==> config.mk <==
export PLATFORM = ihp-sg13g2
export DESIGN_NAME = flag_cond_eval_flat
export DESIGN_NICKNAME = d
export VERILOG_FILES = /design/src/rtl/flag_cond_eval_if.sv /design/src/rtl/flag_cond_eval.sv /design/src/flat_wrapper.sv
export SDC_FILE = /design/constraint.sdc
export NUM_CORES = 1
export LEC_CHECK = 0
export ABC_CLOCK_PERIOD_IN_PS = 1400
export BUFFER_PORTS_ARGS = -buffer_cell sg13g2_buf_2
export CAP_MARGIN = 20
export CELL_PAD_IN_SITES_DETAIL_PLACEMENT = 0
export CELL_PAD_IN_SITES_GLOBAL_PLACEMENT = 1
export CORE_MARGIN = 24
export CORE_UTILIZATION = 48
export CTS_BUF_LIST = sg13g2_buf_4 sg13g2_buf_8
export DETAILED_ROUTE_END_ITERATION = 12
export GPL_TIMING_DRIVEN = 0
export MAX_ROUTING_LAYER = Metal4
export PLACE_DENSITY = 0.94
export SETUP_SLACK_MARGIN = 0.3
export SYNTH_ARGS = -nofsm -noshare
export SYNTH_HDL_FRONTEND = slang
export SYNTH_SLANG_ARGS = --single-unit
==> constraint.sdc <==
create_clock -name clk -period 1.4 [get_ports clk]
set_input_delay 0.07 -clock clk [delete_from_list [all_inputs] [get_ports clk]]
set_output_delay 0.07 -clock clk [all_outputs]
set_load 0.1 [all_outputs]
==> src/rtl/flag_cond_eval_if.sv <==
// flag_cond_eval_if: groups the ALU flag inputs, the condition req/ack
// handshake, the save/restore stack controls and the status outputs of
// flag_cond_eval into one bundle.
// The master side drives flags and requests (ALU / control unit).
// The slave side is the flag_cond_eval block.
// Optional macro FLAG_STACK_ERR_EN adds the sticky 'err' output.

interface flag_cond_eval_if;

    // ALU flag load
    logic       flag_we;
    logic       c_in;
    logic       n_in;
    logic       z_in;
    logic       v_in;

    // Condition evaluation handshake
    logic       req;
    logic [3:0] cond;
    logic       ack;
    logic       taken;

    // Save/restore stack control and status
    logic       push;
    logic       pop;
    logic [3:0] flags;
    logic       stack_empty;
    logic       stack_full;
`ifdef FLAG_STACK_ERR_EN
    logic       err;
`endif

    modport master (
        output flag_we, c_in, n_in, z_in, v_in,
        output req, cond, push, pop,
        input  ack, taken, flags, stack_empty, stack_full
`ifdef FLAG_STACK_ERR_EN
        , input err
`endif
    );

    modport slave (
        input  flag_we, c_in, n_in, z_in, v_in,
        input  req, cond, push, pop,
        output ack, taken, flags, stack_empty, stack_full
`ifdef FLAG_STACK_ERR_EN
        , output err
`endif
    );

endinterface

==> src/rtl/flag_cond_eval.sv <==
// flag_cond_eval: status-register consumer of the ALU flag path.
//  - Latches {n,z,c,v} from the ALU into a status register.
//  - Evaluates 4-bit condition codes against the *next* status value
//    (so a same-cycle flag load or restore is forwarded) with a fixed
//    one-cycle req -> ack latency and no backpressure.
//  - Keeps a DEPTH-entry LIFO of saved flags for interrupt entry/exit.
// Optional macro FLAG_STACK_ERR_EN: adds a sticky 'err' output that flags
// a push while full or a pop while empty.

module flag_cond_eval #(
    parameter int DEPTH = 4,
    parameter int PTR_W = 2
) (
    input logic            clk,
    input logic            reset,
    flag_cond_eval_if.slave bus
);

    // Pointer constants; the pointer has one extra bit so "full" is
    // distinguishable from "empty" without wrapping.
    localparam logic [PTR_W:0] PTR_ZERO = {(PTR_W + 1){1'b0}};
    localparam logic [PTR_W:0] PTR_ONE  = {{PTR_W{1'b0}}, 1'b1};
    localparam logic [PTR_W:0] PTR_FULL = (PTR_W + 1)'(DEPTH);
    localparam logic [PTR_W-1:0] IDX_ONE = {{(PTR_W - 1){1'b0}}, 1'b1};

    // Condition code decode against a {n,z,c,v} flag vector.
    function automatic logic cond_eval(input logic [3:0] code,
                                       input logic [3:0] f);
        logic n;
        logic z;
        logic c;
        logic v;
        logic r;
        n = f[3];
        z = f[2];
        c = f[1];
        v = f[0];
        case (code)
            4'b0000: r = z;                    // EQ
            4'b0001: r = ~z;                   // NE
            4'b0010: r = c;                    // CS
            4'b0011: r = ~c;                   // CC
            4'b0100: r = n;                    // MI
            4'b0101: r = ~n;                   // PL
            4'b0110: r = v;                    // VS
            4'b0111: r = ~v;                   // VC
            4'b1000: r = c & ~z;               // HI
            4'b1001: r = ~c | z;               // LS
            4'b1010: r = ~(n ^ v);             // GE
            4'b1011: r = n ^ v;                // LT
            4'b1100: r = ~z & ~(n ^ v);        // GT
            4'b1101: r = z | (n ^ v);          // LE
            4'b1110: r = 1'b1;                 // AL
            4'b1111: r = 1'b0;                 // NV
            default: r = 1'b0;
        endcase
        return r;
    endfunction

    // Registered state
    logic [3:0]     flags_q,  flags_d;
    logic [PTR_W:0] ptr_q,    ptr_d;
    logic           ack_q,    ack_d;
    logic           taken_q,  taken_d;
    logic           empty_q,  empty_d;
    logic           full_q,   full_d;
`ifdef FLAG_STACK_ERR_EN
    logic           err_q,    err_d;
`endif

    // Save stack storage (contents are don't-care after reset)
    logic [3:0]       stack_q [DEPTH];
    logic             stack_we;
    logic [PTR_W-1:0] stack_widx;
    logic [PTR_W-1:0] stack_ridx;

    // Decoded stack operations
    logic push_ok;
    logic pop_ok;
    logic push_only;
    logic pop_only;

    // Decode push/pop legality; simultaneous push+pop cancels both.
    always_comb begin
        push_only = bus.push & ~bus.pop;
        pop_only  = bus.pop & ~bus.push;
        push_ok   = push_only & ~full_q;
        pop_ok    = pop_only & ~empty_q;
    end

    // Stack addressing: write at ptr, read the top entry at ptr-1.
    always_comb begin
        stack_widx = ptr_q[PTR_W-1:0];
        stack_ridx = ptr_q[PTR_W-1:0] - IDX_ONE;
        stack_we   = push_ok;
    end

    // Status next value: flag load beats restore, restore beats hold.
    always_comb begin
        flags_d = flags_q;
        if (bus.flag_we) begin
            flags_d = {bus.n_in, bus.z_in, bus.c_in, bus.v_in};
        end else if (pop_ok) begin
            flags_d = stack_q[stack_ridx];
        end else begin
            flags_d = flags_q;
        end
    end

    // Pointer update and registered empty/full derived from the new pointer.
    always_comb begin
        ptr_d = ptr_q;
        if (push_ok) begin
            ptr_d = ptr_q + PTR_ONE;
        end else if (pop_ok) begin
            ptr_d = ptr_q - PTR_ONE;
        end else begin
            ptr_d = ptr_q;
        end
        empty_d = (ptr_d == PTR_ZERO);
        full_d  = (ptr_d == PTR_FULL);
    end

    // Condition evaluation against the forwarded next flags.
    always_comb begin
        ack_d   = 1'b0;
        taken_d = 1'b0;
        if (bus.req) begin
            ack_d   = 1'b1;
            taken_d = cond_eval(bus.cond, flags_d);
        end else begin
            ack_d   = 1'b0;
            taken_d = 1'b0;
        end
    end

`ifdef FLAG_STACK_ERR_EN
    // Sticky error on an illegal lone push (full) or lone pop (empty).
    always_comb begin
        err_d = err_q;
        if ((push_only & full_q) | (pop_only & empty_q)) begin
            err_d = 1'b1;
        end else begin
            err_d = err_q;
        end
    end
`endif

    // Control and status registers with asynchronous reset.
    always_ff @(posedge clk or posedge reset) begin
        if (reset) begin
            flags_q <= 4'b0000;
            ptr_q   <= PTR_ZERO;
            ack_q   <= 1'b0;
            taken_q <= 1'b0;
            empty_q <= 1'b1;
            full_q  <= 1'b0;
        end else begin
            flags_q <= flags_d;
            ptr_q   <= ptr_d;
            ack_q   <= ack_d;
            taken_q <= taken_d;
            empty_q <= empty_d;
            full_q  <= full_d;
        end
    end

`ifdef FLAG_STACK_ERR_EN
    // Sticky error register.
    always_ff @(posedge clk or posedge reset) begin
        if (reset) begin
            err_q <= 1'b0;
        end else begin
            err_q <= err_d;
        end
    end
`endif

    // Stack storage write; saves the pre-update status value.
    always_ff @(posedge clk) begin
        if (stack_we) begin
            stack_q[stack_widx] <= flags_q;
        end
    end

    // Output drive
    assign bus.flags       = flags_q;
    assign bus.ack         = ack_q;
    assign bus.taken       = taken_q;
    assign bus.stack_empty = empty_q;
    assign bus.stack_full  = full_q;
`ifdef FLAG_STACK_ERR_EN
    assign bus.err         = err_q;
`endif

endmodule
==> src/flat_wrapper.sv <==
// flat-port wrapper written by rule: the top's interface ports become plain ports
module flag_cond_eval_flat 
#(
    parameter int DEPTH = 4,
    parameter int PTR_W = 2
)
  (clk, reset, bus_flag_we, bus_c_in, bus_n_in, bus_z_in, bus_v_in, bus_req, bus_cond, bus_push, bus_pop, bus_ack, bus_taken, bus_flags, bus_stack_empty, bus_stack_full);
  flag_cond_eval_if bus_i ();
  input logic clk;
  input logic reset;
  input wire logic [$bits(bus_i.flag_we)-1:0] bus_flag_we;
  input wire logic [$bits(bus_i.c_in)-1:0] bus_c_in;
  input wire logic [$bits(bus_i.n_in)-1:0] bus_n_in;
  input wire logic [$bits(bus_i.z_in)-1:0] bus_z_in;
  input wire logic [$bits(bus_i.v_in)-1:0] bus_v_in;
  input wire logic [$bits(bus_i.req)-1:0] bus_req;
  input wire logic [$bits(bus_i.cond)-1:0] bus_cond;
  input wire logic [$bits(bus_i.push)-1:0] bus_push;
  input wire logic [$bits(bus_i.pop)-1:0] bus_pop;
  output wire logic [$bits(bus_i.ack)-1:0] bus_ack;
  output wire logic [$bits(bus_i.taken)-1:0] bus_taken;
  output wire logic [$bits(bus_i.flags)-1:0] bus_flags;
  output wire logic [$bits(bus_i.stack_empty)-1:0] bus_stack_empty;
  output wire logic [$bits(bus_i.stack_full)-1:0] bus_stack_full;
  assign bus_i.flag_we = bus_flag_we;
  assign bus_i.c_in = bus_c_in;
  assign bus_i.n_in = bus_n_in;
  assign bus_i.z_in = bus_z_in;
  assign bus_i.v_in = bus_v_in;
  assign bus_i.req = bus_req;
  assign bus_i.cond = bus_cond;
  assign bus_i.push = bus_push;
  assign bus_i.pop = bus_pop;
  assign bus_ack = bus_i.ack;
  assign bus_taken = bus_i.taken;
  assign bus_flags = bus_i.flags;
  assign bus_stack_empty = bus_i.stack_empty;
  assign bus_stack_full = bus_i.stack_full;
  flag_cond_eval #(.DEPTH(DEPTH), .PTR_W(PTR_W)) u_core (.clk(clk), .reset(reset), .bus(bus_i));
endmodule
# After elaboration in Yosys (flattened, before gate mapping)
# Memory sizes are Yosys's and may differ from the RTL's.
# Cells that the tools add are included.
# op_classes
add_sub_neg,3
n_eq_ne,16
mux,9
n_bitwise,18
n_reduce_logical,2
# ops
cell,n
$eq A4 B4 Y1 const B,8
$eq A4 B3 Y1 const B,4
$pmux W1 S16,1
$not A1 Y1,9
$eq A4 B2 Y1 const B,2
$mux W4,2
$and A1 B1 Y1,6
$mux W3,2
$eq A4 B1 Y1 const B,1
$logic_not A4 Y1,1
$mux W1,4
$add A3 B1 Y3 const B,1
$eq A3 B3 Y1 const B,1
$logic_not A3 Y1,1
$sub A3 B1 Y3 const B,1
$or A1 B1 Y1,2
$sub A2 B1 Y2 const B,1
$xor A1 B1 Y1,1
# word_totals
regBits,11
ram_bits,16
inputBits,14
out_inout_bits,8
word_cells,55
memories,1
# mem_list
memory,words,width,read_ports,rd_ports_with_merged_regs,write_ports,line,rtl
u_core.stack_q,4,4,1,0,1,flag_cond_eval.sv:72,logic [3:0] stack_q [DEPTH];

# Logic depth before layout (Yosys ltp)
# Gate-level depths: netlist of run 1.
# logic_depth
depth_word,10
mapped_depth,9
mapped_depth_nobuf,7

# Worst setup path after synthesis of run 1
# OpenSTA, ideal clock, no wires.
# synth_timing
kind,register to register
start,"register u_core.flags_q[3], in the netlist u_core.bus.flags[3]"
end,"register u_core.taken_q, in the netlist u_core.bus.taken"
setup_time_ps,123
t_arrival_ps,1208
required_time_ps,1277
slack_ps,69
stages_incl_launch_ff,8
path_buffers,0
period_less_slack_ps,1331
cell_sequence,dfrbpq_1 -> nor2b_1 -> a22oi_1 -> and3_1 -> nor4_1 -> o21ai_1 -> o21ai_1 -> o21ai_1
# synth_via
elab_chain_cells,7
elab_cells_between_ends,9
classes_between,mux (4); bitwise (5)
# synth_lines
item,line,rtl
start: declaration,flag_cond_eval.sv:61,"logic [3:0] flags_q, flags_d;"
start signal: assignment,flag_cond_eval.sv:159,flags_q <= flags_d;
$mux W4 (*),flag_cond_eval.sv:103,end else if (pop_ok) begin
$mux W4 (*),flag_cond_eval.sv:101,if (bus.flag_we) begin
$xor A1 B1 Y1,n/a,
$not A1 Y1,"flag_cond_eval.sv:49, flag_cond_eval.sv:51",
$and A1 B1 Y1,flag_cond_eval.sv:51,4'b1100: r = ~z & ~(n ^ v);
$pmux W1 S16 (*),flag_cond_eval.sv:38,case (code)
$mux W1 (*),flag_cond_eval.sv:128,if (bus.req) begin
via u_core.taken_d,flag_cond_eval.sv:64,"logic taken_q, taken_d;"
end signal: assignment,flag_cond_eval.sv:162,taken_q <= taken_d;
end: declaration,flag_cond_eval.sv:64,
# The timed path passes the listed nets; every way through them passes the cells marked *.

# Final worst setup path of run 1
# layout_timing
start,"register u_core.empty_q, in the netlist u_core.bus.stack_empty"
end,"register u_core.taken_q, in the netlist u_core.bus.taken"
# layout_via
elab_chain_cells,9
elab_cells_between_ends,16
classes_between,mux (4); bitwise (12)
# layout_lines
item,line,rtl
start: declaration,flag_cond_eval.sv:65,"logic empty_q, empty_d;"
start signal: assignment,flag_cond_eval.sv:163,empty_q <= empty_d;
$not A1 Y1 (*),flag_cond_eval.sv:88,pop_ok = pop_only & ~empty_q;
$and A1 B1 Y1 (*),flag_cond_eval.sv:88,
$mux W4 (*),flag_cond_eval.sv:103,
$mux W4 (*),flag_cond_eval.sv:101,
$xor A1 B1 Y1,n/a,
$not A1 Y1,"flag_cond_eval.sv:49, flag_cond_eval.sv:51",
$and A1 B1 Y1,flag_cond_eval.sv:51,
$pmux W1 S16 (*),flag_cond_eval.sv:38,
$mux W1 (*),flag_cond_eval.sv:128,
via u_core.taken_d,flag_cond_eval.sv:64,
# Marks and branches as above.

==> results of run 1 <==
[critical path: cells and delay by family, from the launching register on]
kind / cells / cell delay [ps]
AO/OA/AOI/OAI: 4 / 440
buffers and inverters: 2 / 240
flip-flops: 1 / 210
multiplexers: 1 / 190
AND/OR/NAND/NOR: 2 / 150
[how the worst max path moves through the flow]
stage                                 startpoint          endpoint  slack [ps]  cells past startpoint
after floorplan              u_core.bus.flags[3]  u_core.bus.taken         210                      7
after CTS                        u_core.ptr_q[1]  u_core.bus.taken         120                     10
after global routing      u_core.bus.stack_empty  u_core.bus.taken         -20                      9
after detailed placement         u_core.ptr_q[0]  u_core.bus.taken         -40                      9
final                     u_core.bus.stack_empty  u_core.bus.taken          50                      9
after global placement    u_core.bus.stack_empty  u_core.bus.taken         120                      8
[routing by layer]
layer	vias to the layer above	global-route usage (%)
Metal5	-	-
Metal4	0	0
Metal3	38	7.42
Metal2	575	13.2
Metal1	644	-
[layout make-up]
cell class                      instances  area, um2  area share (%)
Buffer                                  7        140            4.09
Clock inverter                          3       16.3           0.478
Timing Repair Buffer                   41        426            12.5
Sequential cell                        27       1330            39.0
Clock buffer                            5       72.6            2.12
Multi-Input combinational cell        103       1290            37.6
Inverter                                5       27.2           0.796
Tie cell                               16        116            3.40
[registers in the layout, indices dropped and copies added, names as in the netlist]
signal                  count
u_core.bus.stack_full       1
u_core.bus.taken            1
u_core.ptr_q                3
u_core.bus.flags            4
u_core.bus.stack_empty      1
u_core.bus.ack              1
u_core.stack_q             16
[stage by stage]
step	hold WS (ps)	TNS, ps	instances	total power, mW
finish	93.7	0	207	3.05
global route	82.4	-22.1	207	3.18
CTS	77.9	0	199	3.00
detailed placement	173	-44.3	182	2.54
global placement	174	0	178	2.49
floorplan	102	0	158	2.32
[cells by family (layout without fill, tap and decap cells)]
| kind of cell | Yosys count | after routing |
|---|---|---|
| other | 1 | 16 |
| DFF | 27 | 27 |
| AOI/OAI and AO/OA | 16 | 16 |
| buffers and inverters | 12 | 61 |
| and+or+nand+nor | 61 | 61 |
| muxes | 22 | 22 |
| xor gates and xnor gates | 4 | 4 |
[what timing repair did]
item,4_1_cts,5_1_grt
gates resized for setup,11,2
endpoints found under the setup margin,12,16
setup buffers,8,8
gates cloned,0,0
hold buffers,1,0
hold endpoints to repair,1,0
pin swaps,7,9
[where the power goes]
part | internal (mW) | switching, mW | total (mW)
Clock | 0.139 | 0.168 | 0.307
Sequential | 1.46 | 0.143 | 1.60
Combinational | 0.625 | 0.512 | 1.14
[cell usage after synthesis]
cell | instances | area (um2)
nand3_1 | 10 | 90.7
inv_1 | 5 | 27.2
and4_1 | 1 | 14.5
mux4_1 | 4 | 152
a21o_1 | 1 | 12.7
buf_8 | 2 | 47.2
nand3b_1 | 6 | 76.2
a22oi_1 | 2 | 21.7
a221oi_1 | 2 | 29.0
nand2b_1 | 3 | 27.2
a21oi_1 | 3 | 27.2
buf_2 | 2 | 18.1
nand2_1 | 7 | 50.8
nand4_1 | 1 | 10.9
buf_4 | 1 | 14.5
or2_2 | 1 | 10.9
nor2_1 | 10 | 72.6
xor2_1 | 1 | 14.5
nor2b_1 | 6 | 54.4
buf_1 | 2 | 14.5
mux2_1 | 18 | 327
dfrbpq_1 | 27 | 1320
or2_1 | 3 | 27.2
and3_1 | 3 | 38.1
tiehi | 1 | 7.26
xnor2_1 | 3 | 43.5
and2_1 | 3 | 27.2
o21ai_1 | 8 | 72.6
nor4_1 | 2 | 21.8
nor3_1 | 5 | 45.4
==> impl_metrics.toml, run 1 <==
[run_status]
status = "finished, final reports clean"

[yosys]
synth_compound_area_share_pct = 6.00
synth_xor_area_share_pct = 2.13
yosys_warnings = 1
yosys.cell_types.count = 30
synth_simple_gate_area_share_pct = 20.9
synth_mux_area_share_pct = 17.6
synth_comb_area_leader = "simple AND/OR/NAND/NOR gates"
avgSynthCellArea_um2 = 19.0
ys_seq_area_share_pct = 48.6
synth_cells = 143
synth_seq_cells = 27
syn-cell-area_um2 = 2720

[sta]
maxSlewHeadroom_pct = 88.9
period_share_pct = 96.5
rsz0062_at_grt = "yes"
slew_viol_final = 0
setup_viol = 0
period_needed_ps = 1350
tightest_slew_ps = 279
finalHoldViolations = 0
setup_ws_ps = 48.5
max_clock_freq_mhz = 740
fin_worst_skew_ps = 8.30
drv_fanout = 0

[global_routing]
grt_first_pass_wirelength_um = 8490
grt_pass1_vias = 1273
grt_max_degree = 9
antenna_found_initial = 0
grt-ovfl-total = 0
grt_use_total_pct = 6.92

[cells_and_area]
layout_common_cells = "buf_2, dfrbpq_1, mux2_1"
nets = 220
final_area_um2 = 3420
post-route-util_pct = 63.6
syn_to_final_growth_pct = 25.7
fill_cells = 257
layout-drive-gt1-share_pct = 24.6
final_common_cell = "buf_2"
num_antenna_cells = 0

[min_path]
hold-path-endpoint = "u_core.bus.taken"
hold_depth = 3
hold_path.class = "in -> reg"
min_from = "bus_cond[3]"

[pwr]
ir_worst_vdd_uv = 11300
cellLeakagePower_nw = 148
powerDensity_nw_per_um2 = 891

[worst_setup_path]
cpMostUsedCell = "o21ai_1"
cp.arrival_ps = 1430
worst-setup-path-type = "reg -> reg"
cp_data_required_time_ps = 1480
r2r_slack_ps = 50
ff2ff_path_depth = 9
cp_cell_sequence = "nand3b_1 -> buf_4 -> a22oi_1 -> buf_2 -> nand2_2 -> o21ai_1 -> mux2_1 -> o21ai_1 -> o21ai_1"
slowest_delay_ps = 210
rr_startpoint = "u_core.bus.stack_empty"
end_kind = "flop"
slowest_stage = "dfrbpq_2"
cp_max_fo = 4
r2r-end = "u_core.bus.taken"
start_kind = "flop"

[placed_design]
place_area_um2 = 3060
gp_congestion = 0.648
pre_cts_ws_ps = -44.3
port_buffers = 20
dp_hpwl_um = 4090

[clock_tree]
cts_tree = "done"
numCtsBuffers = 5
clkTransAtPathRegs_ps = 50
clkLatencyLatePin_ps = 200
cts_max_path_buffers = 2
cts_root_buf = "buf_4"
clock_sinks = 27
htree_levels = 2

[die]
core_area_um2 = 5380
die-width_um = 123
dieArea_um2 = 15200
io_pins = 22
fp.dieH_um = 123
initial_utilization_pct = 50.6
row_count = 19
tap_cells = 0

[routing]
wl_um = 5510
wl_metal2_um = 3000
drc = 0
viasPerCell = 6.07
dr_wl_metal4_um = 174
routed.top_layer = "Metal4"
ant_nets = 0
drt-pass1-iter-count = 4
wire_per_inst_um = 26.6
drtIter0Drc = 75
vias = 1257
route.metal3.wl_um = 2330

[flow_run]
drv_cap = 0
No activity file was read; power rests on OpenSTA's default activity.
==> run 2: changes to the inputs <==
CORE_UTILIZATION = 25   (was 48)
HOLD_SLACK_MARGIN = 0.1   (was not set)
PLACE_DENSITY = 0.59   (was 0.94)
==> run 2 against run 1 <==
Clock power is 2% higher; count of clock-buffer cells in the layout stayed put; sequential share of layout area decreased by 1.1 points; hold slack better by 53 ps; sequential power about the same; worst setup slack improved by 26 ps; critical path depth up 1; largest cell class unchanged; highest routed layer unchanged.
==> impl_metrics.toml, run 2 (synthesis results as in run 1) <==
[run_status]
status = "finished, final reports clean"

[die]
io_pins = 22
die-width_um = 152
tap_cells = 0
fp.dieH_um = 152
dieArea_um2 = 23200
core_area_um2 = 10200
row_count = 26
initial_utilization_pct = 26.6

[sta]
period_needed_ps = 1330
period_share_pct = 94.7
setup_viol = 0
slew_viol_final = 0
rsz0062_at_grt = "yes"
fin_worst_skew_ps = 6.75
tightest_slew_ps = 286
max_clock_freq_mhz = 754
drv_fanout = 0
setup_ws_ps = 74.5
maxSlewHeadroom_pct = 88.6
whs_ps = 146
finalHoldViolations = 0

[cells_and_area]
largest-register = "u_core.stack_q"
layout-drive-gt1-share_pct = 23.0
multiInputGateArea_um2 = 1280
num_antenna_cells = 0
layout.cells.non_filler = 213
fill_cells = 679
final-seq-area_um2 = 1340
largest_reg_flops = 16
final_area_um2 = 3530
final_common_cell = "buf_2"
nets = 226
layout_common_cells = "buf_2, dfrbpq_1, mux2_1, buf_1, tiehi"
post-route-util_pct = 34.4
syn_to_final_growth_pct = 29.6

[clock_tree]
cts_root_buf = "buf_4"
clkLatencyLatePin_ps = 200
numCtsBuffers = 5
cts_tree = "done"
cts_max_path_buffers = 2
htree_levels = 2
clock_sinks = 27
clkTransAtPathRegs_ps = 50

[global_routing]
antenna_found_initial = 0
grt_pass1_vias = 1301
grt-ovfl-total = 0
grt_max_degree = 9
grt_first_pass_wirelength_um = 8560
grt_use_total_pct = 4.53

[routing]
drt-pass1-iter-count = 4
ant_nets = 0
wire_per_inst_um = 25.9
drc = 0
viasPerCell = 5.63
drtIter0Drc = 69
wl_um = 5510
vias = 1200

[placed_design]
dp_cells = 182
dp_hpwl_um = 4070
pre_cts_ws_ps = -32.1
port_buffers = 20
gp_congestion = 0.600
place_area_um2 = 3060

[pwr]
ir_worst_vdd_uv = 4090
powerDensity_nw_per_um2 = 893
cellLeakagePower_nw = 437

[worst_setup_path]
cp_data_required_time_ps = 1480
end_kind = "flop"
cp.arrival_ps = 1410
start_kind = "flop"
cp_max_fo = 4
ff2ff_path_depth = 10
worst-setup-path-type = "reg -> reg"

[min_path]
hold_depth = 3
hold_path.class = "in -> reg"

[flow_run]
drv_cap = 0
==> run 2: changes by cell type in the layout (fill, tap and decap cells not counted), sizes merged <==
cell / delta
buf: +5
dlygate4sd3: +1
==> run 2: repair_timing <==
action | in CTS | in global routing
hold buffers | 2 | 0
setup buffers | 12 | 9
pin swaps | 7 | 12
resized for setup | 12 | 6
endpoints found under the setup margin | 14 | 8
hold endpoints to repair | 2 | 0
==> run 2: per-stage QoR <==
stage / power, mW / TNS [ps]
3_3_place_gp: 2.53 / 0
5_1_grt: 3.31 / 0
6_report: 3.15 / 0
4_1_cts: 3.06 / 0
2_1_floorplan: 2.32 / 0
3_5_place_dp: 2.54 / -32.1
==> run 2: area by class of cell <==
type / instances / area share (%)
multi-input combinational: 103 / 36.4
tie: 16 / 3.29
sequential: 27 / 37.9
clock inverter: 3 / 0.463
clock buffer: 5 / 2.06
inverter: 5 / 0.772
buffer: 7 / 4.12
timing repair buffer: 47 / 15.0
==> run 2: worst paths after layout <==
check                                      from                   end  slack (ps)
hold reg to reg            u_core.stack_q[2][1]  u_core.stack_q[2][1]         320
hold / removal                      bus_flag_we   u_core.bus.flags[2]         150
min in group asynchronous                 reset   u_core.bus.flags[1]         170
setup reg to reg                u_core.ptr_q[1]      u_core.bus.taken          70
max in group asynchronous                 reset        u_core.bus.ack         920
setup / recovery                u_core.ptr_q[1]      u_core.bus.taken          70
==> run 2: where the power goes <==
part | internal, mW | total [mW] | switching (mW)
Sequential | 1.46 | 1.60 | 0.138
Combinational | 0.721 | 1.24 | 0.515
Clock | 0.139 | 0.313 | 0.173
==> run 2: worst max-delay path, cell delays in order (launching register included) <==
cell      delay, ps
dfrbpq_2        200
buf_8            80
buf_16           70
buf_16           70
nand3b_1        120
nand3b_1         70
nand4_1         150
o21ai_1         100
mux2_1          190
o21ai_1          90
o21ai_1          60
==> run 2: routing by layer <==
metal   wire length [um]  global-route usage [%]  part of all wire (%)
Metal5                 0                       -                     0
Metal3              2670                    5.93                    48
Metal4                22                       0                  0.40
Metal2              2820                    7.23                    51
